**src/rtl/microcode_sequencer_if.sv**
```systemverilog
// Bundle of opcode/flag inputs, datapath strobes and status outputs of the
// microcode sequencer. The master side is the sequencer itself.
interface microcode_sequencer_if #(
    parameter int NREG   = 2,
    parameter int STEP_W = 4
);
    logic [7:0]        opcode;
    logic              carry_flag;
    logic              zero_flag;
    logic              run;

    logic              pc_en, pc_inc, pc_load, mar_load;
    logic              ram_ce, ram_we, mdr_load, mdr_oe;
    logic              mdr_sel_hi, mdr_src_bus, ir_load, acc_load;
    logic              acc_oe, alu_oe, alu_sub, tmp_load;
    logic              tmp_oe, out_load;
    logic [NREG-1:0]   reg_load;
    logic [NREG-1:0]   reg_oe;
    logic [STEP_W-1:0] step;
    logic              instr_done, illegal, halted;

    modport master (
        input  opcode, carry_flag, zero_flag, run,
        output pc_en, pc_inc, pc_load, mar_load, ram_ce, ram_we, mdr_load,
               mdr_oe, mdr_sel_hi, mdr_src_bus, ir_load, acc_load, acc_oe,
               alu_oe, alu_sub, tmp_load, tmp_oe, out_load, reg_load, reg_oe,
               step, instr_done, illegal, halted
    );

    modport slave (
        output opcode, carry_flag, zero_flag, run,
        input  pc_en, pc_inc, pc_load, mar_load, ram_ce, ram_we, mdr_load,
               mdr_oe, mdr_sel_hi, mdr_src_bus, ir_load, acc_load, acc_oe,
               alu_oe, alu_sub, tmp_load, tmp_oe, out_load, reg_load, reg_oe,
               step, instr_done, illegal, halted
    );
endinterface

```
**src/rtl/microcode_sequencer.sv**
```systemverilog
// Microcode sequencer: fetches 1..3 instruction bytes in 4-cycle groups,
// then runs up to two execute cycles, issuing one-cycle datapath strobes.
// State is FETCH (byte_q/phase_q select the fetch cycle), EXEC (phase_q is
// the execute cycle) or HALT. Strobes are decoded from state and opcode;
// only the JC/JZ jump strobes also look at the live flags.
module microcode_sequencer #(
    parameter int NREG   = 2,
    parameter int STEP_W = 4
) (
    input  logic                  clk,
    input  logic                  rst_n,
    microcode_sequencer_if.master bus
);
    localparam logic [3:0] C_LDA = 4'h0, C_STA = 4'h1, C_ADD = 4'h2, C_SUB = 4'h3;
    localparam logic [3:0] C_JMP = 4'h4, C_JC = 4'h5, C_JZ = 4'h6, C_OUT = 4'h7;
    localparam logic [3:0] C_HLT = 4'h8, C_MVA = 4'h9, C_MVR = 4'hA, C_MOV = 4'hB;
    localparam logic [3:0] C_NOP = 4'hC;

    typedef enum logic [1:0] {FETCH, EXEC, HALT} state_t;

    state_t              state_q, state_d;
    logic [1:0]          byte_q, byte_d;
    logic [1:0]          phase_q, phase_d;
    logic [STEP_W-1:0]   step_q, step_d;
    logic                illegal_q, illegal_d;

    logic [3:0]          cls, r, eff_cls;
    logic                is_illegal, last_fetch, exec_last;
    logic [1:0]          nbytes, exec_len;
    logic [NREG-1:0]     reg_onehot;

    // Instruction decode: illegal opcodes are folded into NOP.
    always_comb begin
        cls        = bus.opcode[7:4];
        r          = bus.opcode[3:0];
        is_illegal = (cls >= 4'hD) ||
                     (((cls == C_ADD) || (cls == C_SUB) || (cls == C_MVR) || (cls == C_MOV))
                      && !(32'(r) < NREG));
        eff_cls    = is_illegal ? C_NOP : cls;
        case (eff_cls)
            C_LDA, C_STA, C_JMP, C_JC, C_JZ: nbytes = 2'd3;
            C_MVA, C_MVR:                    nbytes = 2'd2;
            default:                         nbytes = 2'd1;
        endcase
        case (eff_cls)
            C_LDA, C_STA, C_ADD, C_SUB: exec_len = 2'd2;
            C_OUT, C_MOV:               exec_len = 2'd1;
            default:                    exec_len = 2'd0;
        endcase
        reg_onehot = NREG'(1) << r;
        last_fetch = (byte_q == nbytes);
        exec_last  = (phase_q == exec_len - 2'd1);
    end

    // Sequencing state register.
    always_ff @(posedge clk or negedge rst_n) begin
        if (!rst_n) begin
            state_q   <= FETCH;
            byte_q    <= 2'd1;
            phase_q   <= 2'd0;
            step_q    <= '0;
            illegal_q <= 1'b0;
        end else begin
            state_q   <= state_d;
            byte_q    <= byte_d;
            phase_q   <= phase_d;
            step_q    <= step_d;
            illegal_q <= illegal_d;
        end
    end

    // Next state: advance fetch phases/bytes, then execute cycles, then wrap.
    always_comb begin
        state_d   = state_q;
        byte_d    = byte_q;
        phase_d   = phase_q;
        step_d    = step_q;
        illegal_d = 1'b0;
        case (state_q)
            FETCH: begin
                step_d  = step_q + STEP_W'(1);
                phase_d = phase_q + 2'd1;
                if (phase_q == 2'd3) begin
                    if (!last_fetch) begin
                        byte_d = byte_q + 2'd1;
                    end else begin
                        byte_d = 2'd1;
                        if (exec_len != 2'd0) begin
                            state_d = EXEC;
                        end else begin
                            step_d    = '0;
                            illegal_d = is_illegal;
                            if (eff_cls == C_HLT) state_d = HALT;
                        end
                    end
                end
            end
            EXEC: begin
                if (exec_last) begin
                    state_d = FETCH;
                    phase_d = 2'd0;
                    step_d  = '0;
                end else begin
                    phase_d = phase_q + 2'd1;
                    step_d  = step_q + STEP_W'(1);
                end
            end
            default: begin
                step_d  = '0;
                phase_d = 2'd0;
                byte_d  = 2'd1;
                if (bus.run) state_d = FETCH;
            end
        endcase
    end

    // Strobe decode; everything is forced low while reset is asserted.
    always_comb begin
        bus.pc_en = 1'b0;  bus.pc_inc = 1'b0;  bus.pc_load = 1'b0;  bus.mar_load = 1'b0;
        bus.ram_ce = 1'b0; bus.ram_we = 1'b0;  bus.mdr_load = 1'b0; bus.mdr_oe = 1'b0;
        bus.mdr_sel_hi = 1'b0; bus.mdr_src_bus = 1'b0; bus.ir_load = 1'b0;
        bus.acc_load = 1'b0; bus.acc_oe = 1'b0; bus.alu_oe = 1'b0; bus.alu_sub = 1'b0;
        bus.tmp_load = 1'b0; bus.tmp_oe = 1'b0; bus.out_load = 1'b0;
        bus.reg_load = '0; bus.reg_oe = '0;
        bus.step = '0; bus.instr_done = 1'b0; bus.illegal = 1'b0; bus.halted = 1'b0;
        if (rst_n) begin
            bus.step    = step_q;
            bus.illegal = illegal_q;
            case (state_q)
                FETCH: begin
                    case (phase_q)
                        2'd0: begin bus.pc_en = 1'b1; bus.mar_load = 1'b1; end
                        2'd1: bus.pc_inc = 1'b1;
                        2'd2: begin bus.ram_ce = 1'b1; bus.mdr_load = 1'b1; end
                        default: begin
                            bus.instr_done = last_fetch && (exec_len == 2'd0);
                            if (byte_q == 2'd1) begin
                                bus.mdr_oe  = 1'b1;
                                bus.ir_load = 1'b1;
                            end else if (byte_q == 2'd2) begin
                                bus.mdr_oe = 1'b1;
                                if (eff_cls == C_MVA)      bus.acc_load = 1'b1;
                                else if (eff_cls == C_MVR) bus.reg_load = reg_onehot;
                                else                       bus.tmp_load = 1'b1;
                            end else if ((eff_cls == C_JMP) || (eff_cls == C_LDA) ||
                                         (eff_cls == C_STA) ||
                                         ((eff_cls == C_JC) && bus.carry_flag) ||
                                         ((eff_cls == C_JZ) && bus.zero_flag)) begin
                                bus.mdr_oe     = 1'b1;
                                bus.mdr_sel_hi = 1'b1;
                                bus.tmp_oe     = 1'b1;
                                if ((eff_cls == C_LDA) || (eff_cls == C_STA)) bus.mar_load = 1'b1;
                                else                                          bus.pc_load  = 1'b1;
                            end
                        end
                    endcase
                end
                EXEC: begin
                    bus.instr_done = exec_last;
                    case (eff_cls)
                        C_ADD, C_SUB: begin
                            if (phase_q == 2'd0) begin
                                bus.reg_oe = reg_onehot; bus.tmp_load = 1'b1;
                            end else begin
                                bus.alu_oe = 1'b1; bus.acc_load = 1'b1;
                                bus.alu_sub = (eff_cls == C_SUB);
                            end
                        end
                        C_MOV: begin bus.acc_oe = 1'b1; bus.reg_load = reg_onehot; end
                        C_OUT: begin bus.acc_oe = 1'b1; bus.out_load = 1'b1; end
                        C_LDA: begin
                            if (phase_q == 2'd0) begin bus.ram_ce = 1'b1; bus.mdr_load = 1'b1; end
                            else begin bus.mdr_oe = 1'b1; bus.acc_load = 1'b1; end
                        end
                        C_STA: begin
                            if (phase_q == 2'd0) begin
                                bus.acc_oe = 1'b1; bus.mdr_src_bus = 1'b1; bus.mdr_load = 1'b1;
                            end else begin
                                bus.ram_ce = 1'b1; bus.ram_we = 1'b1; bus.mdr_oe = 1'b1;
                            end
                        end
                        default: ;
                    endcase
                end
                default: bus.halted = 1'b1;
            endcase
        end
    end
endmodule

```
**src/flat_wrapper.sv**
```systemverilog
// flat-port wrapper written by rule: the top's interface ports become plain ports
module microcode_sequencer_flat 
#(
    parameter int NREG   = 2,
    parameter int STEP_W = 4
)
  (clk, rst_n, bus_opcode, bus_carry_flag, bus_zero_flag, bus_run, bus_pc_en, bus_pc_inc, bus_pc_load, bus_mar_load, bus_ram_ce, bus_ram_we, bus_mdr_load, bus_mdr_oe, bus_mdr_sel_hi, bus_mdr_src_bus, bus_ir_load, bus_acc_load, bus_acc_oe, bus_alu_oe, bus_alu_sub, bus_tmp_load, bus_tmp_oe, bus_out_load, bus_reg_load, bus_reg_oe, bus_step, bus_instr_done, bus_illegal, bus_halted);
  microcode_sequencer_if #(.NREG(NREG), .STEP_W(STEP_W)) bus_i ();
  input  logic clk;
  input  logic rst_n;
  input wire logic [$bits(bus_i.opcode)-1:0] bus_opcode;
  input wire logic [$bits(bus_i.carry_flag)-1:0] bus_carry_flag;
  input wire logic [$bits(bus_i.zero_flag)-1:0] bus_zero_flag;
  input wire logic [$bits(bus_i.run)-1:0] bus_run;
  output wire logic [$bits(bus_i.pc_en)-1:0] bus_pc_en;
  output wire logic [$bits(bus_i.pc_inc)-1:0] bus_pc_inc;
  output wire logic [$bits(bus_i.pc_load)-1:0] bus_pc_load;
  output wire logic [$bits(bus_i.mar_load)-1:0] bus_mar_load;
  output wire logic [$bits(bus_i.ram_ce)-1:0] bus_ram_ce;
  output wire logic [$bits(bus_i.ram_we)-1:0] bus_ram_we;
  output wire logic [$bits(bus_i.mdr_load)-1:0] bus_mdr_load;
  output wire logic [$bits(bus_i.mdr_oe)-1:0] bus_mdr_oe;
  output wire logic [$bits(bus_i.mdr_sel_hi)-1:0] bus_mdr_sel_hi;
  output wire logic [$bits(bus_i.mdr_src_bus)-1:0] bus_mdr_src_bus;
  output wire logic [$bits(bus_i.ir_load)-1:0] bus_ir_load;
  output wire logic [$bits(bus_i.acc_load)-1:0] bus_acc_load;
  output wire logic [$bits(bus_i.acc_oe)-1:0] bus_acc_oe;
  output wire logic [$bits(bus_i.alu_oe)-1:0] bus_alu_oe;
  output wire logic [$bits(bus_i.alu_sub)-1:0] bus_alu_sub;
  output wire logic [$bits(bus_i.tmp_load)-1:0] bus_tmp_load;
  output wire logic [$bits(bus_i.tmp_oe)-1:0] bus_tmp_oe;
  output wire logic [$bits(bus_i.out_load)-1:0] bus_out_load;
  output wire logic [$bits(bus_i.reg_load)-1:0] bus_reg_load;
  output wire logic [$bits(bus_i.reg_oe)-1:0] bus_reg_oe;
  output wire logic [$bits(bus_i.step)-1:0] bus_step;
  output wire logic [$bits(bus_i.instr_done)-1:0] bus_instr_done;
  output wire logic [$bits(bus_i.illegal)-1:0] bus_illegal;
  output wire logic [$bits(bus_i.halted)-1:0] bus_halted;
  assign bus_i.opcode = bus_opcode;
  assign bus_i.carry_flag = bus_carry_flag;
  assign bus_i.zero_flag = bus_zero_flag;
  assign bus_i.run = bus_run;
  assign bus_pc_en = bus_i.pc_en;
  assign bus_pc_inc = bus_i.pc_inc;
  assign bus_pc_load = bus_i.pc_load;
  assign bus_mar_load = bus_i.mar_load;
  assign bus_ram_ce = bus_i.ram_ce;
  assign bus_ram_we = bus_i.ram_we;
  assign bus_mdr_load = bus_i.mdr_load;
  assign bus_mdr_oe = bus_i.mdr_oe;
  assign bus_mdr_sel_hi = bus_i.mdr_sel_hi;
  assign bus_mdr_src_bus = bus_i.mdr_src_bus;
  assign bus_ir_load = bus_i.ir_load;
  assign bus_acc_load = bus_i.acc_load;
  assign bus_acc_oe = bus_i.acc_oe;
  assign bus_alu_oe = bus_i.alu_oe;
  assign bus_alu_sub = bus_i.alu_sub;
  assign bus_tmp_load = bus_i.tmp_load;
  assign bus_tmp_oe = bus_i.tmp_oe;
  assign bus_out_load = bus_i.out_load;
  assign bus_reg_load = bus_i.reg_load;
  assign bus_reg_oe = bus_i.reg_oe;
  assign bus_step = bus_i.step;
  assign bus_instr_done = bus_i.instr_done;
  assign bus_illegal = bus_i.illegal;
  assign bus_halted = bus_i.halted;
  microcode_sequencer #(.NREG(NREG), .STEP_W(STEP_W)) u_core (.clk(clk), .rst_n(rst_n), .bus(bus_i));
endmodule
```
**config.mk**
```make
export PLATFORM = asap7
export DESIGN_NAME = microcode_sequencer_flat
export DESIGN_NICKNAME = d
export VERILOG_FILES = /design/src/rtl/microcode_sequencer_if.sv /design/src/rtl/microcode_sequencer.sv /design/src/flat_wrapper.sv
export SDC_FILE = /design/constraint.sdc
export NUM_CORES = 1
export LEC_CHECK = 0
export ABC_AREA = 1
export BUFFER_PORTS_ARGS = -buffer_cell BUFx4_ASAP7_75t_R
export CORE_MARGIN = 1
export CORE_UTILIZATION = 50
export CORNER = TC
export CTS_CLUSTER_SIZE = 24
export DETAILED_ROUTE_END_ITERATION = 10
export PLACE_DENSITY = 0.89
export SLEW_MARGIN = 20
export SYNTH_ARGS = -nofsm -noshare
export SYNTH_HDL_FRONTEND = slang
export SYNTH_SLANG_ARGS = --single-unit
```
**constraint.sdc**
```tcl
# times in ps, capacitances in fF
create_clock -name clk -period 310 [get_ports clk]
set_input_delay 62 -clock clk [delete_from_list [all_inputs] [get_ports clk]]
set_output_delay 62 -clock clk [all_outputs]
set_load 1 [all_outputs]
```
**asap7_excerpts/config.mk**
```make
# From asap7/config.mk (excerpt)
# The design's config.mk overrides what is set with ?=.
export DONT_USE_CELLS          = *x1p*_ASAP7* *xp*_ASAP7*
export DONT_USE_CELLS          += SDF* ICG*
export MIN_ROUTING_LAYER       ?= M2
export MIN_CLK_ROUTING_LAYER   ?= M4
export MAX_ROUTING_LAYER       ?= M7
```
**asap7_excerpts/tech.lef**
```lef
# From asap7/lef/asap7_tech_1x_201209.lef (excerpt)
LAYER M2
  TYPE ROUTING ;
  DIRECTION HORIZONTAL ;
  WIDTH 0.018 ;
  PITCH 0.045 0.036 ;
END M2
LAYER M3
  TYPE ROUTING ;
  DIRECTION VERTICAL ;
  PITCH 0.036 ;
  WIDTH 0.018 ;
END M3
LAYER M4
  TYPE ROUTING ;
  DIRECTION HORIZONTAL ;
  PITCH 0.048 ;
  WIDTH 0.024 ;
END M4
LAYER M5
  TYPE ROUTING ;
  DIRECTION VERTICAL ;
  PITCH 0.048 ;
  WIDTH 0.024 ;
END M5
LAYER M6
  TYPE ROUTING ;
  DIRECTION HORIZONTAL ;
  PITCH 0.064 ;
  WIDTH 0.032 ;
END M6
LAYER M7
  TYPE ROUTING ;
  DIRECTION VERTICAL ;
  PITCH 0.064 ;
  WIDTH 0.032 ;
  TYPE ROUTING ;
  DIRECTION VERTICAL ;
END M7
# From asap7/lef/asap7sc7p5t_28_R_1x_220121a.lef (excerpt)
SITE asap7sc7p5t
  CLASS CORE ;
  SIZE 0.054 BY 0.270 ;
END asap7sc7p5t
```
**asap7_excerpts/setRC.tcl**
```tcl
# From asap7/setRC.tcl (excerpt)
# kohm/um and fF/um, for estimates until the routed wires are extracted.
set_layer_rc -layer M2 -resistance 4.62311E-02 -capacitance 1.84542E-01
set_layer_rc -layer M3 -resistance 3.63251E-02 -capacitance 1.53955E-01
set_layer_rc -layer M4 -resistance 2.03083E-02 -capacitance 1.89434E-01
set_layer_rc -layer M5 -resistance 1.93005E-02 -capacitance 1.71593E-01
set_layer_rc -layer M6 -resistance 1.18619E-02 -capacitance 1.76146E-01
set_layer_rc -layer M7 -resistance 1.25311E-02 -capacitance 1.47030E-01
set_wire_rc -signal -resistance 3.23151E-02 -capacitance 1.73323E-01
set_wire_rc -clock -resistance 5.13971E-02 -capacitance 1.44549E-01
```
**asap7_excerpts/cells.lib**
```liberty
/* Parts of the Liberty data used for synthesis and timing (excerpt, values as in the source). It
   holds, for a selection of cell families, the type with the most instances after synthesis. Some
   cells of the worst setup path after synthesis are included. Delay tables are given for some arcs
   of that path. Units and nominal conditions, the same in each file, are given once. Everything
   else is left out. */
/* asap7/lib/NLDM/asap7sc7p5t_AO_RVT_TT_nldm_211120.lib.gz */
library (asap7sc7p5t_AO_RVT_TT_nldm_211120) {
  delay_model : table_lookup;
  capacitive_load_unit (1,ff);
  leakage_power_unit : "1pW";
  time_unit : "1ps";
  voltage_unit : "1V";
  nom_temperature : 25;
  nom_voltage : 0.7;
  operating_conditions (PVT_0P7V_25C) {
    process : 1;
    temperature : 25;
    voltage : 0.7;
  }
  lu_table_template (delay_template_7x7_x1) {
    variable_1 : input_net_transition;
    variable_2 : total_output_net_capacitance;
  }
  cell (AOI21x1_ASAP7_75t_R) {
    area : 0.11664;
    leakage_power () {
      value : 126.959;
    }
    pin (Y) {
      direction : output;
      function : "(!A1 * !B) + (!A2 * !B)";
      max_capacitance : 23.04;
      timing () {
        related_pin : "A1";
        timing_sense : negative_unate;
        timing_type : combinational;
        cell_rise (delay_template_7x7_x1) {
          index_1 ("5, 10, 20, 40, 80, 160, 320");
          index_2 ("0.36, 0.72, 1.44, 2.88, 5.76, 11.52, 23.04");
          values ( \
            "8.22399, 9.76198, 12.7172, 18.4167, 29.631, 51.928, 96.4664", \
            "9.4793, 11.0027, 13.9756, 19.7324, 31.0021, 53.3398, 97.9314", \
            "11.3523, 13.1862, 16.4899, 22.2574, 33.635, 56.0495, 100.545", \
            "14.0244, 16.2676, 20.1967, 27.066, 38.7575, 61.2457, 105.968", \
            "17.652, 20.5983, 25.655, 34.1031, 48.176, 71.9546, 116.575", \
            "22.6712, 26.352, 33.1994, 44.1674, 61.6613, 90.2957, 138.16", \
            "30.0148, 35.0415, 43.6457, 58.3242, 81.2766, 117.094, 175.025" \
          );
        }
      }
    }
    pin (A1) {
      direction : input;
      capacitance : 1.11252;
    }
    pin (A2) {
      direction : input;
      capacitance : 0.963289;
    }
    pin (B) {
      direction : input;
      capacitance : 1.13437;
    }
  }
}
/* asap7/lib/NLDM/asap7sc7p5t_INVBUF_RVT_TT_nldm_220122.lib.gz */
library (asap7sc7p5t_INVBUF_RVT_TT_nldm_211120) {
  cell (INVx1_ASAP7_75t_R) {
    area : 0.04374;
    leakage_power () {
      value : 51.1588;
    }
    pin (Y) {
      direction : output;
      function : "!A";
      max_capacitance : 46.08;
    }
    pin (A) {
      direction : input;
      capacitance : 0.619928;
    }
  }
}
/* asap7/lib/NLDM/asap7sc7p5t_SEQ_RVT_TT_nldm_220123.lib */
library (asap7sc7p5t_SEQ_RVT_TT_nldm_220123) {
  cell (DFFASRHQNx1_ASAP7_75t_R) {
    area : 0.37908;
    leakage_power () {
      value : 288.555;
    }
    pin (QN) {
      direction : output;
      function : "IQN";
      max_capacitance : 46.08;
    }
    pin (CLK) {
      direction : input;
      capacitance : 0.462899;
    }
    pin (D) {
      direction : input;
      capacitance : 0.561679;
    }
    pin (RESETN) {
      direction : input;
      capacitance : 0.73979;
    }
    pin (SETN) {
      direction : input;
      capacitance : 1.07945;
    }
    ff (IQN,IQNN) {
      clear : "!SETN";
      clocked_on : "CLK";
      next_state : "!D";
      preset : "!RESETN";
    }
  }
}
/* asap7/lib/NLDM/asap7sc7p5t_SIMPLE_RVT_TT_nldm_211120.lib.gz */
library (asap7sc7p5t_SIMPLE_RVT_TT_nldm_211120) {
  lu_table_template (delay_template_7x7_x1) {
    variable_1 : input_net_transition;
    variable_2 : total_output_net_capacitance;
  }
  cell (AND3x1_ASAP7_75t_R) {
    area : 0.08748;
    leakage_power () {
      value : 100.76;
    }
    pin (Y) {
      direction : output;
      function : "(A * B * C)";
      max_capacitance : 46.08;
    }
    pin (A) {
      direction : input;
      capacitance : 0.589755;
    }
    pin (B) {
      direction : input;
      capacitance : 0.553015;
    }
    pin (C) {
      direction : input;
      capacitance : 0.55229;
    }
  }
  cell (NAND2x1_ASAP7_75t_R) {
    area : 0.08748;
    pin (Y) {
      direction : output;
      function : "(!A) + (!B)";
      max_capacitance : 46.08;
      timing () {
        related_pin : "B";
        timing_sense : negative_unate;
        timing_type : combinational;
        cell_rise (delay_template_7x7_x1) {
          index_1 ("5, 10, 20, 40, 80, 160, 320");
          index_2 ("0.72, 1.44, 2.88, 5.76, 11.52, 23.04, 46.08");
          values ( \
            "8.419, 11.4826, 17.3441, 28.825, 51.5979, 97.0323, 187.847", \
            "10.162, 13.1686, 19.0423, 30.5922, 53.3917, 98.8044, 189.635", \
            "13.3084, 16.7799, 22.6515, 34.1504, 57.0868, 102.469, 193.251", \
            "17.7759, 22.5123, 29.8862, 41.8162, 64.6018, 110.272, 200.694", \
            "24.1527, 30.6965, 40.686, 55.8825, 79.3889, 124.63, 215.237", \
            "33.4962, 42.2914, 56.0224, 77.1194, 108.249, 155.287, 246.146", \
            "47.5216, 58.9688, 78.0247, 106.629, 149.89, 212.137, 307.112" \
          );
        }
      }
    }
    pin (A) {
      direction : input;
      capacitance : 0.990183;
    }
    pin (B) {
      direction : input;
      capacitance : 0.990331;
    }
  }
  cell (NOR2x1_ASAP7_75t_R) {
    area : 0.08748;
    leakage_power () {
      value : 82.0628;
    }
    pin (Y) {
      direction : output;
      function : "(!A * !B)";
      max_capacitance : 46.08;
    }
    pin (A) {
      direction : input;
      capacitance : 1.00136;
    }
    pin (B) {
      direction : input;
      capacitance : 1.01718;
    }
  }
}
```
# [Cells and area after synthesis, for the excerpt's cell types]
[synth_cell_usage] cell="INVx1" n=30 total_area_um2=1.312
[synth_cell_usage] cell="NOR2x1" n=27 total_area_um2=2.362
[synth_cell_usage] cell="AND3x1" n=22 total_area_um2=1.925
[synth_cell_usage] cell="AOI21x1" n=14 total_area_um2=1.633
[synth_cell_usage] cell="DFFASRHQNx1" n=11 total_area_um2=4.170
[synth_cell_usage] cell="NAND2x1" n=10 total_area_um2=0.875
[synth_cell_usage] cell="other types (27)" n=85 total_area_um2=9.783
[synth_cell_usage] cell="all cells" n=199 total_area_um2=22.060

# [Worst setup path after synthesis, arc by arc]
# No wires, ideal clock.
[synth_path_start] path_kind="input to output" input_arrival_ps=62.0
[synth_path_arcs] cell="BUFx6f" arc="A -> Y" edge_in_out="fall -> fall" input_transition_ps=0.0 load_fF=6.81 cell_delay_ps=17.0 out_arrival_ps=79.0
[synth_path_arcs] cell="INVx4" arc="A -> Y" edge_in_out="fall -> rise" input_transition_ps=12.4 load_fF=7.12 cell_delay_ps=13.6 out_arrival_ps=92.5
[synth_path_arcs] cell="NAND2x2" arc="B -> Y" edge_in_out="rise -> fall" input_transition_ps=18.5 load_fF=2.54 cell_delay_ps=12.2 out_arrival_ps=104.7
[synth_path_arcs] cell="NAND2x1" arc="B -> Y" edge_in_out="fall -> rise" input_transition_ps=14.1 load_fF=1.25 cell_delay_ps=13.8 out_arrival_ps=118.5
[synth_path_arcs] cell="OAI21x1" arc="B -> Y" edge_in_out="rise -> fall" input_transition_ps=17.9 load_fF=3.97 cell_delay_ps=21.8 out_arrival_ps=140.3
[synth_path_arcs] cell="NOR3x2" arc="A -> Y" edge_in_out="fall -> rise" input_transition_ps=33.0 load_fF=2.32 cell_delay_ps=17.8 out_arrival_ps=158.1
[synth_path_arcs] cell="OAI21x1" arc="B -> Y" edge_in_out="rise -> fall" input_transition_ps=24.0 load_fF=4.89 cell_delay_ps=26.4 out_arrival_ps=184.5
[synth_path_arcs] cell="AOI21x1" arc="A2 -> Y" edge_in_out="fall -> rise" input_transition_ps=37.0 load_fF=1.58 cell_delay_ps=21.4 out_arrival_ps=205.8
[synth_path_arcs] cell="INVx1" arc="A -> Y" edge_in_out="rise -> fall" input_transition_ps=25.2 load_fF=1.54 cell_delay_ps=14.9 out_arrival_ps=220.8
[synth_path_arcs] cell="OR3x1" arc="A -> Y" edge_in_out="fall -> fall" input_transition_ps=16.4 load_fF=1.11 cell_delay_ps=30.6 out_arrival_ps=251.3
[synth_path_arcs] cell="AOI21x1" arc="A1 -> Y" edge_in_out="fall -> rise" input_transition_ps=14.7 load_fF=1.00 cell_delay_ps=13.2 out_arrival_ps=264.6
[synth_capture] arrival_ps=264.6 required_ps=248.0 setup_slack_ps=-16.6

==> results.yml <==
routing:
  drc: 0
  antenna_left: 0
  routed_wl_um: 686
  drtIter0Drc: 14
  vias_per_cell: 6.51
  route.detailed.wl_per_inst_um: 1.89
  vias: 2362
  first_pass_iters: 2
floorplan:
  pin_count: 42
  die_width_um: 8.64
  rows: 24
  dieHeight_um: 8.64
  core_area_sq_um: 42.7
  die_area_sq_um: 74.7
  floorplan.initialDensity_pct: 51.7
sta:
  fin_crit_ps: 344
  rsz0062_at_grt: "yes"
  setup_viol: 18
  fin_tns_setup_ps: -328
  tightest_slew_ps: 63.0
  clock_skew_ps: 2.70
  slew_viol_final: 0
  hold_violations: 0
  timing.hold.ws_ps: 16.6
  setup_ws_ps: -34.3
  period_share_pct: 111
  fmax_mhz: 2900
  relSlewSlack_pct: 80.3
yosys:
  ys_seq_elements: 11
  synthFlopType: "DFFASRHQNx1"
  synth_commonest_cells: "30 x INVx1, 27 x NOR2x1, 22 x AND3x1, 14 x AOI21x1"
  yosysTopAreaCell: "DFFASRHQNx1"
  synth-seq-area-share_pct: 18.9
  netlist_instances: 199
  ys_top_cells_by_area: "DFFASRHQNx1 19%, NOR2x1 11%, AND3x1 8.7%"
  yosys_warnings: 1
  synth_cell_type_count: 33
  avgSynthCellArea_sq_um: 0.111
  synth_top_area_share_pct: 18.9
  yosysMostFrequentCell: "INVx1"
  synth_area_sq_um: 22.1
  synth-async-reset-ratio_pct: 100
run:
  drv_cap: 0
grt:
  top_usage_layer: "M3"
  grtUsagem2_pct: 22.1
  grt_start_max_net_pins: 10
  first_global_vias: 2279
  grt_overflow: 0
  use_m4_pct: 1.69
  grt_pass1_wl_um: 1100
  grt_usage_pct: 11.4
  gr-usage-m3_pct: 26.9
clocking:
  clk_pin_slew_ps: 22
  numCtsBuffers: 3
  cts-root-buf: "BUFx2"
  cts_num_sinks: 11
  clkLatencyLatePin_ps: 41
  post_cts_hold_buffer_count: 0
  htreeDepth: 1
  cts_buffer_depth: 2
  cts_tree: "done"
worst_setup_path:
  timing.rr.end: "u_core.state_q[0]"
  critical_path_required_ps: 248
  critPathMaxFanout: 5
  r2r-start: "u_core.phase_q[0]"
  r2r_slack_ps: 18
  slowest_stage: "DFFASRHQNx1"
  critical_path_class: "reg2out"
  rr_worst_depth: 10
  crit_chain: "NOR2x1 -> AND3x2 -> AND3x1 -> OR3x1 -> AO21x1 -> BUFx4f"
  end_kind: "primary output"
  cp_slowest_stage_delay_ps: 81
  start_kind: "flip-flop"
  cp.arrival_ps: 282
outcome:
  outcome: "finished, violations left"
  failed_checks: "negative setup slack"
finish:
  n_antenna_cell: 0
  fin_cells: 363
  fin_util_pct: 83.6
  fillCellCount: 158
  regArea_sq_um: 4.17
  layout-drive-gt1-share_pct: 50.2
  multi_input_area_sq_um: 16.0
  syn_to_final_growth_pct: 61.9
  nNetsFinal: 329
placed_design:
  dpl.hpwl_um: 475
  portBuffers: 41
  place_inst: 338
  gp_congestion: 0.507
pwr:
  total_power_uw: 451
  peakVddDrop_uv: 2940
  power.leakage_nw: 37.2
  powerDensity_nw_per_um2: 12600
min_path:
  hp-class: "in2async"
placed cells by master, fill, tap and decap left out, types with 10 or more instances in the layout:
cell type,instances
AND3x1,18
AOI21x1,14
BUFx3,63
BUFx4,18
BUFx4f,15
BUFx6f,13
DFFASRHQNx1,11
INVx1,23
NOR2x1,26
OAI21x1,10
TIEHIx1,11
sequential cells by signal, summed over array words and instances, names as in the netlist:
name and count:
u_core.step_q 4, u_core.byte_q 2, u_core.phase_q 2, u_core.illegal_q 1, u_core.state_q 2
area by class of cell:
cell class              count  area share [%]
inverters                  34            5.14
clock buffers               4           0.817
multi-input cells         144            44.8
repair buffers            111            32.3
flip-flops and latches     11            11.7
tie cells                  11            1.35
well taps                  48            3.92
worst max-delay path, delay by kind of cell, from the launching register on:
family                 cells  cell delay [ps]
buffers and inverters      1               19
flip-flops                 1               81
AO/OA/AOI/OAI              1               24
AND/OR/NAND/NOR            4              115
worst max path at each step:
stage / startpoint / endpoint / slack [ps] / cells past startpoint
after floorplan: bus_opcode[4] / bus_instr_done / -14 / 11
after global placement: bus_opcode[6] / bus_instr_done / -45 / 11
after detailed placement: bus_opcode[6] / bus_instr_done / -51 / 11
after CTS: u_core.phase_q[1] / bus_mdr_oe / -24 / 6
after global routing: bus_opcode[6] / bus_instr_done / -41 / 12
final: u_core.phase_q[1] / bus_mdr_oe / -34 / 6
per-stage QoR:
| stage | setup WS (ps) | area [sq um] |
|---|---|---|
| global placement | -44.5 | 31.4 |
| detailed placement | -50.7 | 31.4 |
| floorplan | -14.1 | 22.5 |
| CTS | -23.9 | 35.2 |
| global route | -40.5 | 35.7 |
| finish | -34.3 | 35.7 |
what timing repair did:
action                     in CTS  in global routing
cloned                          0                  0
pin swaps                      30                 11
setup endpoints to repair      21                 20
resized for setup              56                  6
setup buffers                  17                  4
routing by layer:
metal / part of all wire [%] / routed length, um
M6: 0 / 0
M4: 10 / 71
M3: 56 / 381
M5: 3.9 / 27
M7: 0 / 0
M2: 30 / 206
kinds of logic after synthesis:
| group | Yosys count | synth area share [%] |
|---|---|---|
| other | 1 | 0.198 |
| XOR/XNOR | 1 | 0.727 |
| flip-flops | 11 | 18.9 |
| AND/OR/NAND/NOR | 100 | 46.0 |
| buffers and inverters | 43 | 12.2 |
| AO/OA/AOI/OAI | 43 | 22.0 |
power breakdown:
group | switching (mW) | internal, mW
registers | 0.0202 | 0.0607
logic | 0.169 | 0.174
clock network | 0.0146 | 0.0131
Power figures use the tool's default switching activity.
